**src/rtl/sklansky_frame_accumulator_pkg.sv**
```systemverilog
// rtl/sklansky_frame_accumulator_pkg.sv - shared types and widths for the frame accumulator
//
// Purpose: FSM state encoding, adder width and beat counter width shared by
//          the accumulator top, its control sub-module and its bus interface.
// Ports:   none (package).
package sklansky_frame_accumulator_pkg;

  localparam int DATA_W = 16;
  localparam int BEAT_W = 8;

  typedef enum logic [1:0] {
    IDLE  = 2'd0,
    ACCUM = 2'd1,
    DONE  = 2'd2
  } acc_state_t;

endpackage

```
**src/rtl/sklansky_frame_accumulator_if.sv**
```systemverilog
// rtl/sklansky_frame_accumulator_if.sv - sample-in / result-out stream bundle
//
// Purpose: groups the input sample stream and the output result stream.
// Signals: in_valid/in_ready/in_data/in_last  - sample stream (source -> block)
//          out_valid/out_ready                 - result handshake (block -> consumer)
//          out_sum/out_cnt/out_ovf             - frame total, beat count, saturation flag
// Modports: master = source and consumer side, slave = accumulator side.
interface sklansky_frame_accumulator_if
  import sklansky_frame_accumulator_pkg::*;
#(
  parameter int CNT_W = 8
);

  logic                    in_valid;
  logic                    in_ready;
  logic [DATA_W-1:0]       in_data;
  logic                    in_last;
  logic                    out_valid;
  logic                    out_ready;
  logic [DATA_W+CNT_W-1:0] out_sum;
  logic [BEAT_W-1:0]       out_cnt;
  logic                    out_ovf;

  modport master (
    output in_valid, in_data, in_last, out_ready,
    input  in_ready, out_valid, out_sum, out_cnt, out_ovf
  );

  modport slave (
    input  in_valid, in_data, in_last, out_ready,
    output in_ready, out_valid, out_sum, out_cnt, out_ovf
  );

endinterface

```
**src/rtl/SklanskyAdder_16.sv**
```systemverilog
// rtl/SklanskyAdder_16.sv - combinational 16-bit Sklansky prefix adder
//
// Purpose: sum = a + b (no carry-in), carry-out on o_co; purely combinational.
// Ports:   i_a, i_b - 16-bit operands
//          o_sum    - 16-bit sum
//          o_co     - carry out of bit 15
module SklanskyAdder_16 (
  input  logic [15:0] i_a,
  input  logic [15:0] i_b,
  output logic [15:0] o_sum,
  output logic        o_co
);

  logic [15:0] w_p0;
  logic [15:0] w_g;
  logic [15:0] w_p;
  logic [15:0] w_gn;
  logic [15:0] w_pn;

  // Four divide-and-conquer levels: at level l every bit whose l-th index bit
  // is set absorbs the group (g,p) of the last bit of the preceding 2^l block.
  always_comb begin
    w_p0 = i_a ^ i_b;
    w_g  = i_a & i_b;
    w_p  = w_p0;
    w_gn = w_g;
    w_pn = w_p;
    for (int l = 0; l < 4; l++) begin
      w_gn = w_g;
      w_pn = w_p;
      for (int i = 0; i < 16; i++) begin
        if (((i >> l) & 1) != 0) begin
          w_gn[i] = w_g[i] | (w_p[i] & w_g[((i >> l) << l) - 1]);
          w_pn[i] = w_p[i] & w_p[((i >> l) << l) - 1];
        end
      end
      w_g = w_gn;
      w_p = w_pn;
    end
    o_sum = w_p0 ^ {w_g[14:0], 1'b0};
    o_co  = w_g[15];
  end

endmodule

```
**src/rtl/sklansky_frame_accumulator_ctrl.sv**
```systemverilog
// rtl/sklansky_frame_accumulator_ctrl.sv - frame FSM and beat counter
//
// Purpose: tracks the frame state, counts accepted beats and produces the
//          accept / clear / close strobes that steer the datapath.
// Ports:   i_clk, i_rst              - clock, synchronous active-high reset
//          i_in_valid, i_in_last     - input stream qualifiers
//          i_out_ready               - result consumer ready
//          o_state                   - current FSM state
//          o_in_ready, o_out_valid   - stream handshake outputs
//          o_accept                  - a sample is taken this cycle
//          o_clear                   - accepted beat opens a new frame
//          o_close                   - accepted beat closes the frame
//          o_beat_next               - beat count including this beat
module sklansky_acc_ctrl
  import sklansky_frame_accumulator_pkg::*;
#(
  parameter int SAMPLES = 8
) (
  input  logic              i_clk,
  input  logic              i_rst,
  input  logic              i_in_valid,
  input  logic              i_in_last,
  input  logic              i_out_ready,
  output acc_state_t        o_state,
  output logic              o_in_ready,
  output logic              o_out_valid,
  output logic              o_accept,
  output logic              o_clear,
  output logic              o_close,
  output logic [BEAT_W-1:0] o_beat_next
);

  localparam logic [BEAT_W-1:0] SAMPLES_B = BEAT_W'(SAMPLES);

  acc_state_t        r_state;
  acc_state_t        w_state_next;
  logic [BEAT_W-1:0] r_beat_cnt;

  always_ff @(posedge i_clk) begin
    if (i_rst) begin
      r_state    <= IDLE;
      r_beat_cnt <= '0;
    end else begin
      r_state <= w_state_next;
      if (o_accept) begin
        r_beat_cnt <= o_beat_next;
      end
    end
  end

  always_comb begin
    w_state_next = r_state;
    case (r_state)
      IDLE, ACCUM: begin
        if (o_close) begin
          w_state_next = DONE;
        end else if (o_accept) begin
          w_state_next = ACCUM;
        end
      end
      DONE: begin
        if (i_out_ready) begin
          w_state_next = IDLE;
        end
      end
      default: w_state_next = IDLE;
    endcase
  end

  // The first beat in IDLE restarts the count at 1 regardless of any stale
  // count left over from the previous frame.
  always_comb begin
    o_state     = r_state;
    o_in_ready  = (r_state != DONE);
    o_out_valid = (r_state == DONE);
    o_accept    = i_in_valid & (r_state != DONE);
    o_beat_next = (r_state == IDLE) ? BEAT_W'(1) : r_beat_cnt + BEAT_W'(1);
    o_clear     = o_accept & (r_state == IDLE);
    o_close     = o_accept & (i_in_last | (o_beat_next == SAMPLES_B));
  end

endmodule

```
**src/rtl/sklansky_frame_accumulator.sv**
```systemverilog
// rtl/sklansky_frame_accumulator.sv - frame summing shell around a 16-bit Sklansky adder
//
// Purpose: sums a frame of 16-bit samples, extends precision by counting adder
//          carry-outs (saturating), and presents one registered result per frame.
// Ports:   i_clk - clock
//          i_rst - synchronous active-high reset
//          bus   - slave side of the sample/result stream interface
module sklansky_frame_accumulator
  import sklansky_frame_accumulator_pkg::*;
#(
  parameter int SAMPLES = 8,
  parameter int CNT_W   = 8
) (
  input  logic                          i_clk,
  input  logic                          i_rst,
  sklansky_frame_accumulator_if.slave   bus
);

  localparam logic [CNT_W-1:0] CNT_MAX = '1;

  acc_state_t              w_state;
  logic                    w_in_ready;
  logic                    w_out_valid;
  logic                    w_accept;
  logic                    w_clear;
  logic                    w_close;
  logic [BEAT_W-1:0]       w_beat_next;
  logic [DATA_W-1:0]       w_a;
  logic [DATA_W-1:0]       w_sum;
  logic                    w_co;
  logic [CNT_W-1:0]        w_carry_next;
  logic                    w_ovf_next;

  logic [DATA_W-1:0]       r_acc;
  logic [CNT_W-1:0]        r_carry_cnt;
  logic                    r_ovf;
  logic [DATA_W+CNT_W-1:0] r_out_sum;
  logic [BEAT_W-1:0]       r_out_cnt;
  logic                    r_out_ovf;

  sklansky_acc_ctrl #(
    .SAMPLES (SAMPLES)
  ) u_ctrl (
    .i_clk       (i_clk),
    .i_rst       (i_rst),
    .i_in_valid  (bus.in_valid),
    .i_in_last   (bus.in_last),
    .i_out_ready (bus.out_ready),
    .o_state     (w_state),
    .o_in_ready  (w_in_ready),
    .o_out_valid (w_out_valid),
    .o_accept    (w_accept),
    .o_clear     (w_clear),
    .o_close     (w_close),
    .o_beat_next (w_beat_next)
  );

  // In IDLE the accumulator may still hold the previous frame, so the adder
  // sees zero instead and the first beat loads the sample directly.
  assign w_a = (w_state == IDLE) ? '0 : r_acc;

  SklanskyAdder_16 u_adder (
    .i_a   (w_a),
    .i_b   (bus.in_data),
    .o_sum (w_sum),
    .o_co  (w_co)
  );

  always_comb begin
    w_carry_next = r_carry_cnt;
    w_ovf_next   = r_ovf;
    if (w_clear) begin
      w_carry_next = {{(CNT_W-1){1'b0}}, w_co};
      w_ovf_next   = 1'b0;
    end else if (w_co) begin
      if (r_carry_cnt == CNT_MAX) begin
        w_ovf_next = 1'b1;
      end else begin
        w_carry_next = r_carry_cnt + CNT_W'(1);
      end
    end
  end

  always_ff @(posedge i_clk) begin
    if (i_rst) begin
      r_acc       <= '0;
      r_carry_cnt <= '0;
      r_ovf       <= 1'b0;
      r_out_sum   <= '0;
      r_out_cnt   <= '0;
      r_out_ovf   <= 1'b0;
    end else begin
      if (w_accept) begin
        r_acc       <= w_sum;
        r_carry_cnt <= w_carry_next;
        r_ovf       <= w_ovf_next;
      end
      // Result registers capture the closing beat's values and then hold
      // untouched through DONE, since no beat is accepted there.
      if (w_close) begin
        r_out_sum <= {w_carry_next, w_sum};
        r_out_cnt <= w_beat_next;
        r_out_ovf <= w_ovf_next;
      end
    end
  end

  assign bus.in_ready  = w_in_ready;
  assign bus.out_valid = w_out_valid;
  assign bus.out_sum   = r_out_sum;
  assign bus.out_cnt   = r_out_cnt;
  assign bus.out_ovf   = r_out_ovf;

endmodule

```
**src/flat_wrapper.sv**
```systemverilog
// flat-port wrapper written by rule: the top's interface ports become plain ports
module sklansky_frame_accumulator_flat import sklansky_frame_accumulator_pkg::*;
#(
  parameter int SAMPLES = 8,
  parameter int CNT_W   = 8
)
  (i_clk, i_rst, bus_in_valid, bus_in_data, bus_in_last, bus_out_ready, bus_in_ready, bus_out_valid, bus_out_sum, bus_out_cnt, bus_out_ovf);
  sklansky_frame_accumulator_if #(.CNT_W(CNT_W)) bus_i ();
  input  logic i_clk;
  input  logic i_rst;
  input wire logic [$bits(bus_i.in_valid)-1:0] bus_in_valid;
  input wire logic [$bits(bus_i.in_data)-1:0] bus_in_data;
  input wire logic [$bits(bus_i.in_last)-1:0] bus_in_last;
  input wire logic [$bits(bus_i.out_ready)-1:0] bus_out_ready;
  output wire logic [$bits(bus_i.in_ready)-1:0] bus_in_ready;
  output wire logic [$bits(bus_i.out_valid)-1:0] bus_out_valid;
  output wire logic [$bits(bus_i.out_sum)-1:0] bus_out_sum;
  output wire logic [$bits(bus_i.out_cnt)-1:0] bus_out_cnt;
  output wire logic [$bits(bus_i.out_ovf)-1:0] bus_out_ovf;
  assign bus_i.in_valid = bus_in_valid;
  assign bus_i.in_data = bus_in_data;
  assign bus_i.in_last = bus_in_last;
  assign bus_i.out_ready = bus_out_ready;
  assign bus_in_ready = bus_i.in_ready;
  assign bus_out_valid = bus_i.out_valid;
  assign bus_out_sum = bus_i.out_sum;
  assign bus_out_cnt = bus_i.out_cnt;
  assign bus_out_ovf = bus_i.out_ovf;
  sklansky_frame_accumulator #(.SAMPLES(SAMPLES), .CNT_W(CNT_W)) u_core (.i_clk(i_clk), .i_rst(i_rst), .bus(bus_i));
endmodule
```
**config.mk**
```make
export PLATFORM = ihp-sg13g2
export DESIGN_NAME = sklansky_frame_accumulator_flat
export DESIGN_NICKNAME = d
export VERILOG_FILES = /design/src/rtl/sklansky_frame_accumulator_pkg.sv /design/src/rtl/sklansky_frame_accumulator_if.sv /design/src/rtl/SklanskyAdder_16.sv /design/src/rtl/sklansky_frame_accumulator_ctrl.sv /design/src/rtl/sklansky_frame_accumulator.sv /design/src/flat_wrapper.sv
export SDC_FILE = /design/constraint.sdc
export NUM_CORES = 1
export LEC_CHECK = 0
export ABC_CLOCK_PERIOD_IN_PS = 2300
export BUFFER_PORTS_ARGS = -buffer_cell sg13g2_buf_1
export CAP_MARGIN = 20
export CORE_ASPECT_RATIO = 0.9
export CORE_MARGIN = 20
export CORE_UTILIZATION = 60
export CTS_BUF_LIST = sg13g2_buf_4
export CTS_CLUSTER_SIZE = 8
export DETAILED_ROUTE_END_ITERATION = 7
export PLACE_DENSITY = 0.83
export REMOVE_ABC_BUFFERS = 1
export SYNTH_ARGS = -nofsm -noshare
export SYNTH_HDL_FRONTEND = slang
export SYNTH_SLANG_ARGS = --single-unit
export TNS_END_PERCENT = 50
```
**constraint.sdc**
```tcl
create_clock -name i_clk -period 2.3 [get_ports i_clk]
set_clock_uncertainty 0.1 [all_clocks]
set_input_delay 0.23 -clock i_clk [delete_from_list [all_inputs] [get_ports i_clk]]
set_output_delay 0.23 -clock i_clk [all_outputs]
set_load 0.05 [all_outputs]
```
==> results.sh, run 1 <==
export IMPL_synth_distinct_cells=35
export IMPL_hold_path_class="input pin to flop"
export IMPL_slowest_stage="dfrbpq_1"
export IMPL_dp_hpwl_mm=12.8
export IMPL_die_area_um2=25100
export IMPL_place_congestion=0.498
export IMPL_yosysWarnings=1
export IMPL_io_pins=56
export IMPL_areaGrowthSynthToFinish_pct=12.7
export IMPL_taps=0
export IMPL_drc=0
export IMPL_whs_endpoint="u_core.u_ctrl.o_state[1]"
export IMPL_fin_crit_sh=0.956
export IMPL_syn_area_um2=8410
export IMPL_placementRows=29
export IMPL_num_vias=4533
export IMPL_clk_latency_ns=0.29
export IMPL_ys_seq_area_frac=0.396
export IMPL_outcome="complete, but fails checks"
export IMPL_startpoint_type="flop"
export IMPL_syn_inst=619
export IMPL_cts_hold_buf=0
export IMPL_cpPeakStageDelay_ns=0.24
export IMPL_grt_max_degree=17
export IMPL_drv_fanout=1
export IMPL_core_area_um2=13600
export IMPL_gr_total_overflow=0
export IMPL_vias_per_cell=5.95
export IMPL_setup_viol=0
export IMPL_drv_slew=0
export IMPL_fp_dieW_um=165
export IMPL_reg2reg_from="u_core.r_acc[0]"
export IMPL_hold_depth=3
export IMPL_layout_drive_gt1_share=0.0407
export IMPL_nNetsFinal=773
export IMPL_antenna_found_initial=0
export IMPL_p_leak_nw=292
export IMPL_ant_nets=0
export IMPL_portBuffers=55
export IMPL_rrSetupSlack_ns=0.10
export IMPL_rr_worst_depth=11
export IMPL_cts_tree="done"
export IMPL_hold_violations=0
export IMPL_worstSetupPathType="flop to flop"
export IMPL_drtPass1Iterations=4
export IMPL_worst_slew_pin_slew_ns=0.295
export IMPL_ctsLongestPathBuffers=2
export IMPL_pwr_density_cell_nw_per_um2=273
export IMPL_n_antenna_cell=0
export IMPL_layout_min_cycle_time_ns=2.20
export IMPL_cts_buffers=17
export IMPL_end_kind="flop"
export IMPL_max_freq_mhz=455
export IMPL_violations="fanout limit"
export IMPL_avgSynthCellArea_um2=13.6
export IMPL_clock_root_buffer="buf_4"
export IMPL_instances_no_fill=762
export IMPL_max_slew_margin=0.883
export IMPL_hp_start="bus_out_ready"
export IMPL_critical_path_max_fanout=7
export IMPL_wl_per_cell_um=21.6
export IMPL_ir_drop_mv=4.26
export IMPL_ys_flop_type="dfrbpq_1"
export IMPL_crit_path_cell_trace="nand2_1 > nand3_1 > a21o_1 > a22oi_1 > a21o_1 > a221oi_1 > buf_2 > o21ai_1 > xor2_1 > mux2_1 > o21ai_1"
export IMPL_clkSinkCount=68
export IMPL_power_total_w=0.00258
export IMPL_regToRegEndpoint="u_core.bus.out_sum[14]"
export IMPL_wl_mm=16.4
export IMPL_initial_core_util=0.617
export IMPL_maxCapViolCount=0
export IMPL_critical_path_required_ns=2.35
export IMPL_die_h_um=152
export IMPL_clk_pin_slew_ns=0.04
export IMPL_grt_pass1_wl_mm=26.2
export IMPL_cp_arrival_ns=2.25
export IMPL_first_global_vias=4374
export IMPL_track_usage=0.0878
export IMPL_cts_max_level=4
export IMPL_dp_cells=725
export IMPL_synth_seq_cells=68
export IMPL_drt_iter0_markers=317
-- cells in the mapped netlist (2+ instances only) --
| library cell | number | share of area |
|---|---|---|
| nor2_1 | 77 | 0.066 |
| nand3_1 | 31 | 0.033 |
| and3_1 | 9 | 0.014 |
| buf_1 | 49 | 0.042 |
| nor4_1 | 4 | 0.0052 |
| nand2_1 | 89 | 0.077 |
| a221oi_1 | 13 | 0.022 |
| and4_1 | 2 | 0.0035 |
| a21oi_1 | 66 | 0.071 |
| o21ai_1 | 53 | 0.057 |
| dfrbpq_1 | 68 | 0.40 |
| nand4_1 | 3 | 0.0039 |
| nor2b_1 | 5 | 0.0054 |
| or3_1 | 6 | 0.0091 |
| nor3_1 | 18 | 0.019 |
| buf_8 | 2 | 0.0056 |
| or2_1 | 3 | 0.0032 |
| inv_1 | 20 | 0.013 |
| nand2b_1 | 7 | 0.0076 |
| xnor2_1 | 17 | 0.029 |
| buf_2 | 7 | 0.0076 |
| a21o_1 | 12 | 0.018 |
| a22oi_1 | 19 | 0.025 |
| xor2_1 | 10 | 0.017 |
| and2_1 | 12 | 0.013 |
| mux2_1 | 7 | 0.015 |
| nor3_2 | 2 | 0.0039 |
-- final cells by class --
type / instances / area, µm²
flip-flops and latches: 68 / 3330
inverters: 22 / 138
fillers: 704 / 4150
clock inverters: 12 / 65.3
repair buffers: 107 / 784
multi-input cells: 468 / 4410
clock buffers: 17 / 247
tie cells: 68 / 494
-- registers in the layout (all words and copies together) (netlist names) --
signal and flops:
u_core.r_acc 16, u_core.r_ovf 1, u_core.bus.out_cnt 8, u_core.u_ctrl.o_state 2, u_core.bus.out_ovf 1, u_core.r_carry_cnt 8
u_core.u_ctrl.r_beat_cnt 8, u_core.bus.out_sum 24
-- routing by layer --
metal   global-route usage  up-vias  wire, µm
Metal1                   -     2363         -
Metal2               0.213     2026      8460
Metal3               0.145      144      7420
Metal4                   0        0       544
Metal5                   0        -         0
-- report_power, final --
| group | switching, W | internal, W | total, W |
|---|---|---|---|
| logic | 0.000219 | 0.0000998 | 0.000318 |
| clock network | 0.000303 | 0.000285 | 0.000588 |
| registers | 0.0000295 | 0.00165 | 0.00168 |
-- cells in the final DEF (no fill, tap or decap), types with 4 or more instances in the layout --
master and n:
or3_1 6, nor2_1 76, tiehi 68, a221oi_1 13, nor3_1 18, xor2_1 10, o21ai_1 53, buf_1 103
inv_1 32, nand2_1 88, dfrbpq_1 66, mux2_1 7, xnor2_1 17, buf_2 4, buf_4 17, nand2b_1 7
a21oi_1 66, and2_1 12, a21o_1 12, a22oi_1 19, and3_1 9, nor2b_1 5, nand3_1 31, nor4_1 4
-- timing repair --
action                                  in CTS  in global routing
endpoints found under the setup margin       9                 21
gates cloned                                 0                  0
pin swaps                                    1                  6
resized for setup                            1                  6
setup buffers                                1                  7
-- critical path, delay by kind of cell, from the launching register on --
kind,cells,cell delay (ns)
AOI/OAI and AO/OA,6,0.89
xor gates and xnor gates,1,0.22
buffers and inverters,1,0.12
DFF,1,0.24
muxes,1,0.20
and+or+nand+nor,2,0.29
-- kinds of logic after synthesis --
logic type      Yosys count  synth area share
simple gates            270             0.267
compound gates          164             0.195
buf+inv                  82            0.0790
flops                    68             0.396
xor+xnor                 27            0.0466
mux                       7            0.0151
other cells               1          0.000863
-- worst max path at each step --
| stage | start | to | slack [ns] | cells after the start |
|---|---|---|---|---|
| 2_1_floorplan | u_core.u_ctrl.o_state[0] | u_core.bus.out_sum[14] | -0.42 | 10 |
| 3_3_place_gp | bus_in_data[2] | u_core.r_carry_cnt[1] | 0.04 | 13 |
| 3_5_place_dp | bus_in_data[2] | u_core.r_carry_cnt[2] | -0.10 | 13 |
| 4_1_cts | u_core.u_ctrl.o_state[1] | u_core.r_carry_cnt[2] | 0.001 | 13 |
| 5_1_grt | u_core.r_acc[0] | u_core.bus.out_sum[14] | -0.02 | 11 |
| 6_report | u_core.r_acc[0] | u_core.bus.out_sum[14] | 0.10 | 11 |
-- stage by stage --
step	hold slack, ns	util	setup slack (ns)	setup TNS, ns	area [µm²]
global placement	0.176	0.667	0.0351	0	9090
detailed placement	0.175	0.667	-0.103	-0.440	9090
floorplan	0.162	-	-0.420	-4.74	8370
CTS	0.0740	0.691	0.00105	0	9410
global route	0.0725	0.695	-0.0175	-0.0225	9480
finish	0.0889	0.695	0.102	0	9480
Note: power is estimated with default switching activity, not from simulation.
==> run 2, diff against run 1 <==
Settings changed: CORE_UTILIZATION 60 to 50, PLACE_DENSITY 0.83 to 0.71.
==> run 2 against run 1 <==
Net effect: the flow still finishes with violations (fanout limit); combinational power is 3% higher; clock power is 2% higher; first-iteration DRC count is 15% lower; sequential share of layout area is 0.34 points lower; non-clock buffer count is 11 higher; setup slack better by 0.0019 ns; global-route usage is 0.43 points lower; via count is 1.1% higher; critical endpoint is now u_core.bus.out_sum[17]; largest cell class unchanged.
==> results.sh, run 2 (synthesis results as in run 1) <==
export IMPL_max_slew_margin=0.866
export IMPL_n_antenna_cell=0
export IMPL_max_freq_mhz=455
export IMPL_clock_root_buffer="buf_4"
export IMPL_portBuffers=55
export IMPL_cpPeakStageDelay_ns=0.25
export IMPL_p_clk_frac=0.230
export IMPL_cts_buffers=17
export IMPL_layout_drive_gt1_share=0.0440
export IMPL_fin_crit_sh=0.955
export IMPL_power_frac_comb=0.126
export IMPL_drv_fanout=1
export IMPL_grt_max_degree=17
export IMPL_die_area_um2=28800
export IMPL_fp_dieW_um=177
export IMPL_track_usage=0.0835
export IMPL_final_common_cell="buf_1"
export IMPL_wl_per_cell_um=22.4
export IMPL_dp_hpwl_mm=13.5
export IMPL_hold_path_class="input pin to flop"
export IMPL_nNetsFinal=784
export IMPL_place_congestion=0.493
export IMPL_wl_mm=17.3
export IMPL_critical_path_required_ns=2.34
export IMPL_reg2reg_from="u_core.u_ctrl.o_state[0]"
export IMPL_grt_pass1_wl_mm=28.2
export IMPL_hold_violations=0
export IMPL_worstSetupPathType="flop to flop"
export IMPL_rrSetupSlack_ns=0.10
export IMPL_drc=0
export IMPL_layout_min_cycle_time_ns=2.20
export IMPL_clkSinkCount=68
export IMPL_cp_arrival_ns=2.24
export IMPL_maxCapViolCount=0
export IMPL_placementRows=31
export IMPL_die_h_um=163
export IMPL_cts_tree="done"
export IMPL_areaGrowthSynthToFinish_pct=13.9
export IMPL_final_cell_mix="buf_1 (111), nand2_1 (89), nor2_1 (76)"
export IMPL_final_util=0.599
export IMPL_first_global_vias=4645
export IMPL_p_seq_frac=0.644
export IMPL_multi_input_area_um2=4410
export IMPL_regToRegEndpoint="u_core.bus.out_sum[17]"
export IMPL_setup_viol=0
export IMPL_drt_iter0_markers=270
export IMPL_io_pins=56
export IMPL_taps=0
export IMPL_initial_core_util=0.526
export IMPL_gr_total_overflow=0
export IMPL_ctsLongestPathBuffers=2
export IMPL_clk_latency_ns=0.28
export IMPL_crit_path_cell_trace="inv_4 > a221oi_1 > buf_2 > and4_1 > o21ai_1 > a21o_1 > a221oi_1 > buf_2 > a21oi_2 > buf_1 > nor2_2 > buf_2 > o21ai_1 > o21ai_1"
export IMPL_p_leak_nw=428
export IMPL_ff_latch_area_um2=3340
export IMPL_clk_pin_slew_ns=0.05
export IMPL_ant_nets=0
export IMPL_cts_max_level=4
export IMPL_core_area_um2=16000
export IMPL_slowest_stage="dfrbpq_2"
export IMPL_cts_hold_buf=0
export IMPL_swShare=0.218
export IMPL_largest_register_ffs=24
export IMPL_critical_path_max_fanout=8
export IMPL_end_kind="flop"
export IMPL_num_vias=4582
export IMPL_antenna_found_initial=0
export IMPL_finalSetupTns_ns=0
export IMPL_drtPass1Iterations=4
export IMPL_hold_depth=3
export IMPL_path_buf_inv=5
export IMPL_power_total_w=0.00260
export IMPL_violations="fanout limit"
export IMPL_vias_per_cell=5.93
export IMPL_path_delay_family="compound AO/OA/AOI/OAI gates"
export IMPL_ir_drop_mv=2.70
export IMPL_pwr_density_cell_nw_per_um2=272
export IMPL_whs_endpoint="u_core.u_ctrl.o_state[1]"
export IMPL_outcome="complete, but fails checks"
export IMPL_fillers=916
export IMPL_p_int_w=0.00204
export IMPL_hp_start="bus_out_ready"
export IMPL_switching_power_w=0.000567
export IMPL_drv_slew=0
export IMPL_startpoint_type="flop"
export IMPL_worst_slew_pin_slew_ns=0.335
export IMPL_rr_worst_depth=14
export IMPL_crit_start="u_core.u_ctrl.o_state[0]"
## run 2: changes by cell type in the layout (fill, tap and decap cells not counted)
cell,delta
buf_1,+8
buf_2,+2
buf_8,+1
dfrbpq_1,-1
dfrbpq_2,+1
nand2_1,+1
nand2_2,-1
## run 2: final cells by class
| cell class | count | area share |
|---|---|---|
| multi-input cells | 468 | 0.461 |
| flip-flops and latches | 68 | 0.348 |
| repair buffers | 118 | 0.0923 |
| tie cells | 68 | 0.0515 |
| clock buffers | 17 | 0.0258 |
| inverters | 22 | 0.0144 |
| clock inverters | 12 | 0.00682 |
## run 2: power by group through the flow
stage,registers (W),logic [W],clock network (W)
4_1_cts,0.00168,0.000323,0.000614
3_5_place_dp,0.00170,0.000320,0
2_1_floorplan,0.00172,0.000176,0
5_1_grt,0.00168,0.000364,0.000659
6_report,0.00168,0.000327,0.000599
3_3_place_gp,0.00169,0.000313,0
## run 2: worst min-delay path: stages
cell and delay [ns]:
buf_1 0.06, or2_1 0.08, a21oi_1 0.06
## run 2: layer usage
metal	routed length (µm)	share of wire	global-route usage
Metal2	8600	0.50	0.200
Metal3	8100	0.47	0.141
Metal4	591	0.034	0
Metal5	29	0.0017	0
## run 2: metrics by stage
step,instances,hold slack (ns),cell area (µm²),setup WS (ns)
floorplan,626,0.162,8370,-0.420
global placement,739,0.173,9190,0.0168
detailed placement,739,0.188,9190,-0.134
global route,773,0.0651,9570,-0.00916
finish,773,0.0818,9570,0.104
CTS,770,0.0621,9520,0.0126
## run 2: repair_timing
item,CTS,global route
pin swaps,1,3
resized for setup,0,7
setup buffers,2,3
endpoints found under the hold margin,0,0
setup endpoints to repair,22,22
## run 2: worst max path at each step
| stage | endpoint | slack (ns) | depth (start not counted) |
|---|---|---|---|
| floorplan | u_core.bus.out_sum[14] | -0.42 | 10 |
| global placement | u_core.r_carry_cnt[0] | 0.02 | 12 |
| detailed placement | u_core.bus.out_ovf | -0.13 | 13 |
| CTS | u_core.bus.out_ovf | 0.01 | 13 |
| global route | u_core.bus.out_sum[17] | -0.009 | 14 |
| finish | u_core.bus.out_sum[17] | 0.10 | 14 |
==> run 3, diff against run 2 <==
Settings changed: ABC_CLOCK_PERIOD_IN_PS 2300 to 2600.
Clock period 2.3 ns to 2.6 ns, I/O delays scaled along.
==> run 3 against run 2 <==
Net effect: the run still ends with fanout limit unresolved; routed wire length is 1.4% lower; non-clock buffer count is 17 lower; sequential share of layout area is 0.51 points higher; register-to-register slack better by 0.09 ns; first-iteration DRC count is 12% higher; cell count is 2.2% lower; sequential power is 12% lower; largest power group unchanged.
==> results.sh, run 3 (synthesis results as in run 1) <==
export IMPL_layout_min_cycle_time_ns=2.41
export IMPL_placed_area_um2=9100
export IMPL_regToRegEndpoint="u_core.r_carry_cnt[1]"
export IMPL_cpPeakStageDelay_ns=0.34
export IMPL_n_antenna_cell=0
export IMPL_max_slew_margin=0.868
export IMPL_path_delay_family="compound AO/OA/AOI/OAI gates"
export IMPL_dp_cells=726
export IMPL_ant_nets=0
export IMPL_layout_drive_gt1_share=0.0331
export IMPL_worst_slew_pin_slew_ns=0.332
export IMPL_rr_worst_depth=13
export IMPL_critical_path_required_ns=2.65
export IMPL_wl_mm=17.1
export IMPL_drt_iter0_markers=303
export IMPL_setup_viol=0
export IMPL_nNetsFinal=767
export IMPL_cts_hold_buf=0
export IMPL_cts_tree="done"
export IMPL_final_util=0.590
export IMPL_dp_slack_ns=0.0780
export IMPL_max_freq_mhz=415
export IMPL_track_usage=0.0831
export IMPL_whs_endpoint="u_core.u_ctrl.o_state[1]"
export IMPL_crit_path_cell_trace="inv_8 > a221oi_1 > buf_2 > a21o_1 > a22oi_1 > a21o_1 > a221oi_1 > buf_1 > a21oi_2 > nor3_2 > buf_1 > nor2_1 > nor3_1"
export IMPL_ctsLongestPathBuffers=2
export IMPL_largest_register_ffs=24
export IMPL_cp_arrival_ns=2.46
export IMPL_gr_total_overflow=0
export IMPL_startpoint_type="flop"
export IMPL_rrSetupSlack_ns=0.19
export IMPL_worstSetupPathType="flop to flop"
export IMPL_final_cell_area_um2=9420
export IMPL_drv_fanout=1
export IMPL_initial_core_util=0.526
export IMPL_core_area_um2=16000
export IMPL_num_vias=4497
export IMPL_antenna_found_initial=0
export IMPL_holdWs_ns=0.0951
export IMPL_clk_pin_slew_ns=0.05
export IMPL_cts_buffers=17
export IMPL_areaGrowthSynthToFinish_pct=12.0
export IMPL_instances_no_fill=756
export IMPL_ir_drop_mv=3.07
export IMPL_p_leak_nw=437
export IMPL_hold_path_class="input pin to flop"
export IMPL_slowest_stage="dfrbpq_1"
export IMPL_dp_hpwl_mm=13.5
export IMPL_critical_path_max_fanout=8
export IMPL_die_area_um2=28800
export IMPL_placementRows=31
export IMPL_grt_max_degree=17
export IMPL_wl_per_cell_um=22.6
export IMPL_final_common_cell="buf_1"
export IMPL_drv_slew=0
export IMPL_place_congestion=0.497
export IMPL_clock_root_buffer="buf_4"
export IMPL_drtPass1Iterations=4
export IMPL_final_cell_mix="buf_1 (100), nand2_1 (89), nor2_1 (76)"
export IMPL_reg2reg_from="u_core.u_ctrl.o_state[1]"
export IMPL_end_kind="flop"
export IMPL_vias_per_cell=5.95
export IMPL_portBuffers=55
export IMPL_hold_violations=0
export IMPL_clk_latency_ns=0.29
export IMPL_violations="fanout limit"
export IMPL_maxCapViolCount=0
export IMPL_cts_max_level=4
export IMPL_first_global_vias=4422
export IMPL_hp_start="bus_out_ready"
export IMPL_die_h_um=163
export IMPL_grt_pass1_wl_mm=27.9
export IMPL_fin_ws_ns=0.189
export IMPL_pwr_density_cell_nw_per_um2=244
export IMPL_hold_depth=3
export IMPL_io_pins=56
export IMPL_path_buf_inv=4
export IMPL_fin_crit_sh=0.927
export IMPL_clkSinkCount=68
export IMPL_outcome="complete, but fails checks"
export IMPL_taps=0
export IMPL_rsz0062_at_grt="yes"
export IMPL_drc=0
export IMPL_fp_dieW_um=177
run 3: per-stage QoR:
stage / total power (W) / TNS [ns]
6_report: 0.00230 / 0
3_3_place_gp: 0.00177 / 0
4_1_cts: 0.00231 / 0
5_1_grt: 0.00239 / -0.00273
2_1_floorplan: 0.00168 / -0.289
3_5_place_dp: 0.00178 / 0
run 3: worst max path at each step:
stage	from	endpoint	cells after the start
floorplan	u_core.u_ctrl.o_state[0]	u_core.bus.out_sum[14]	10
global placement	bus_in_data[2]	u_core.r_carry_cnt[1]	13
detailed placement	bus_in_data[2]	u_core.r_carry_cnt[1]	13
CTS	u_core.u_ctrl.o_state[1]	u_core.r_carry_cnt[1]	12
global route	u_core.u_ctrl.o_state[1]	u_core.r_carry_cnt[1]	13
finish	u_core.u_ctrl.o_state[1]	u_core.r_carry_cnt[1]	13
run 3: where the power goes:
part	internal [W]	total (W)	switching (W)
clock	0.000252	0.000531	0.000279
combinational	0.0000884	0.000283	0.000194
sequential	0.00146	0.00148	0.0000267
run 3: per-layer routing:
metal / track usage / vias up / routed length [µm]
Metal1: - / 2358 / -
Metal2: 0.210 / 2015 / 8730
Metal3: 0.132 / 122 / 7780
Metal4: 0 / 2 / 577
Metal5: 0 / - / 1
run 3: layout make-up:
class | instances | area [µm²]
fill | 919 | 6550
timing repair buffer | 101 | 735
clock inverter | 12 | 65.3
clock buffer | 17 | 247
multi-input combinational | 468 | 4410
tie | 68 | 494
sequential | 68 | 3330
inverter | 22 | 138
run 3: what timing repair did:
item,CTS,global route
endpoints found under the setup margin,0,15
setup buffers,0,1
resized for setup,0,1
run 3: worst reg2reg max path: cells and delay by family (launching register included):
kind	cells	stage delay (ns)
AND/OR/NAND/NOR	3	0.41
buffers and inverters	4	0.52
AO/OA/AOI/OAI	6	0.92
flip-flops	1	0.34
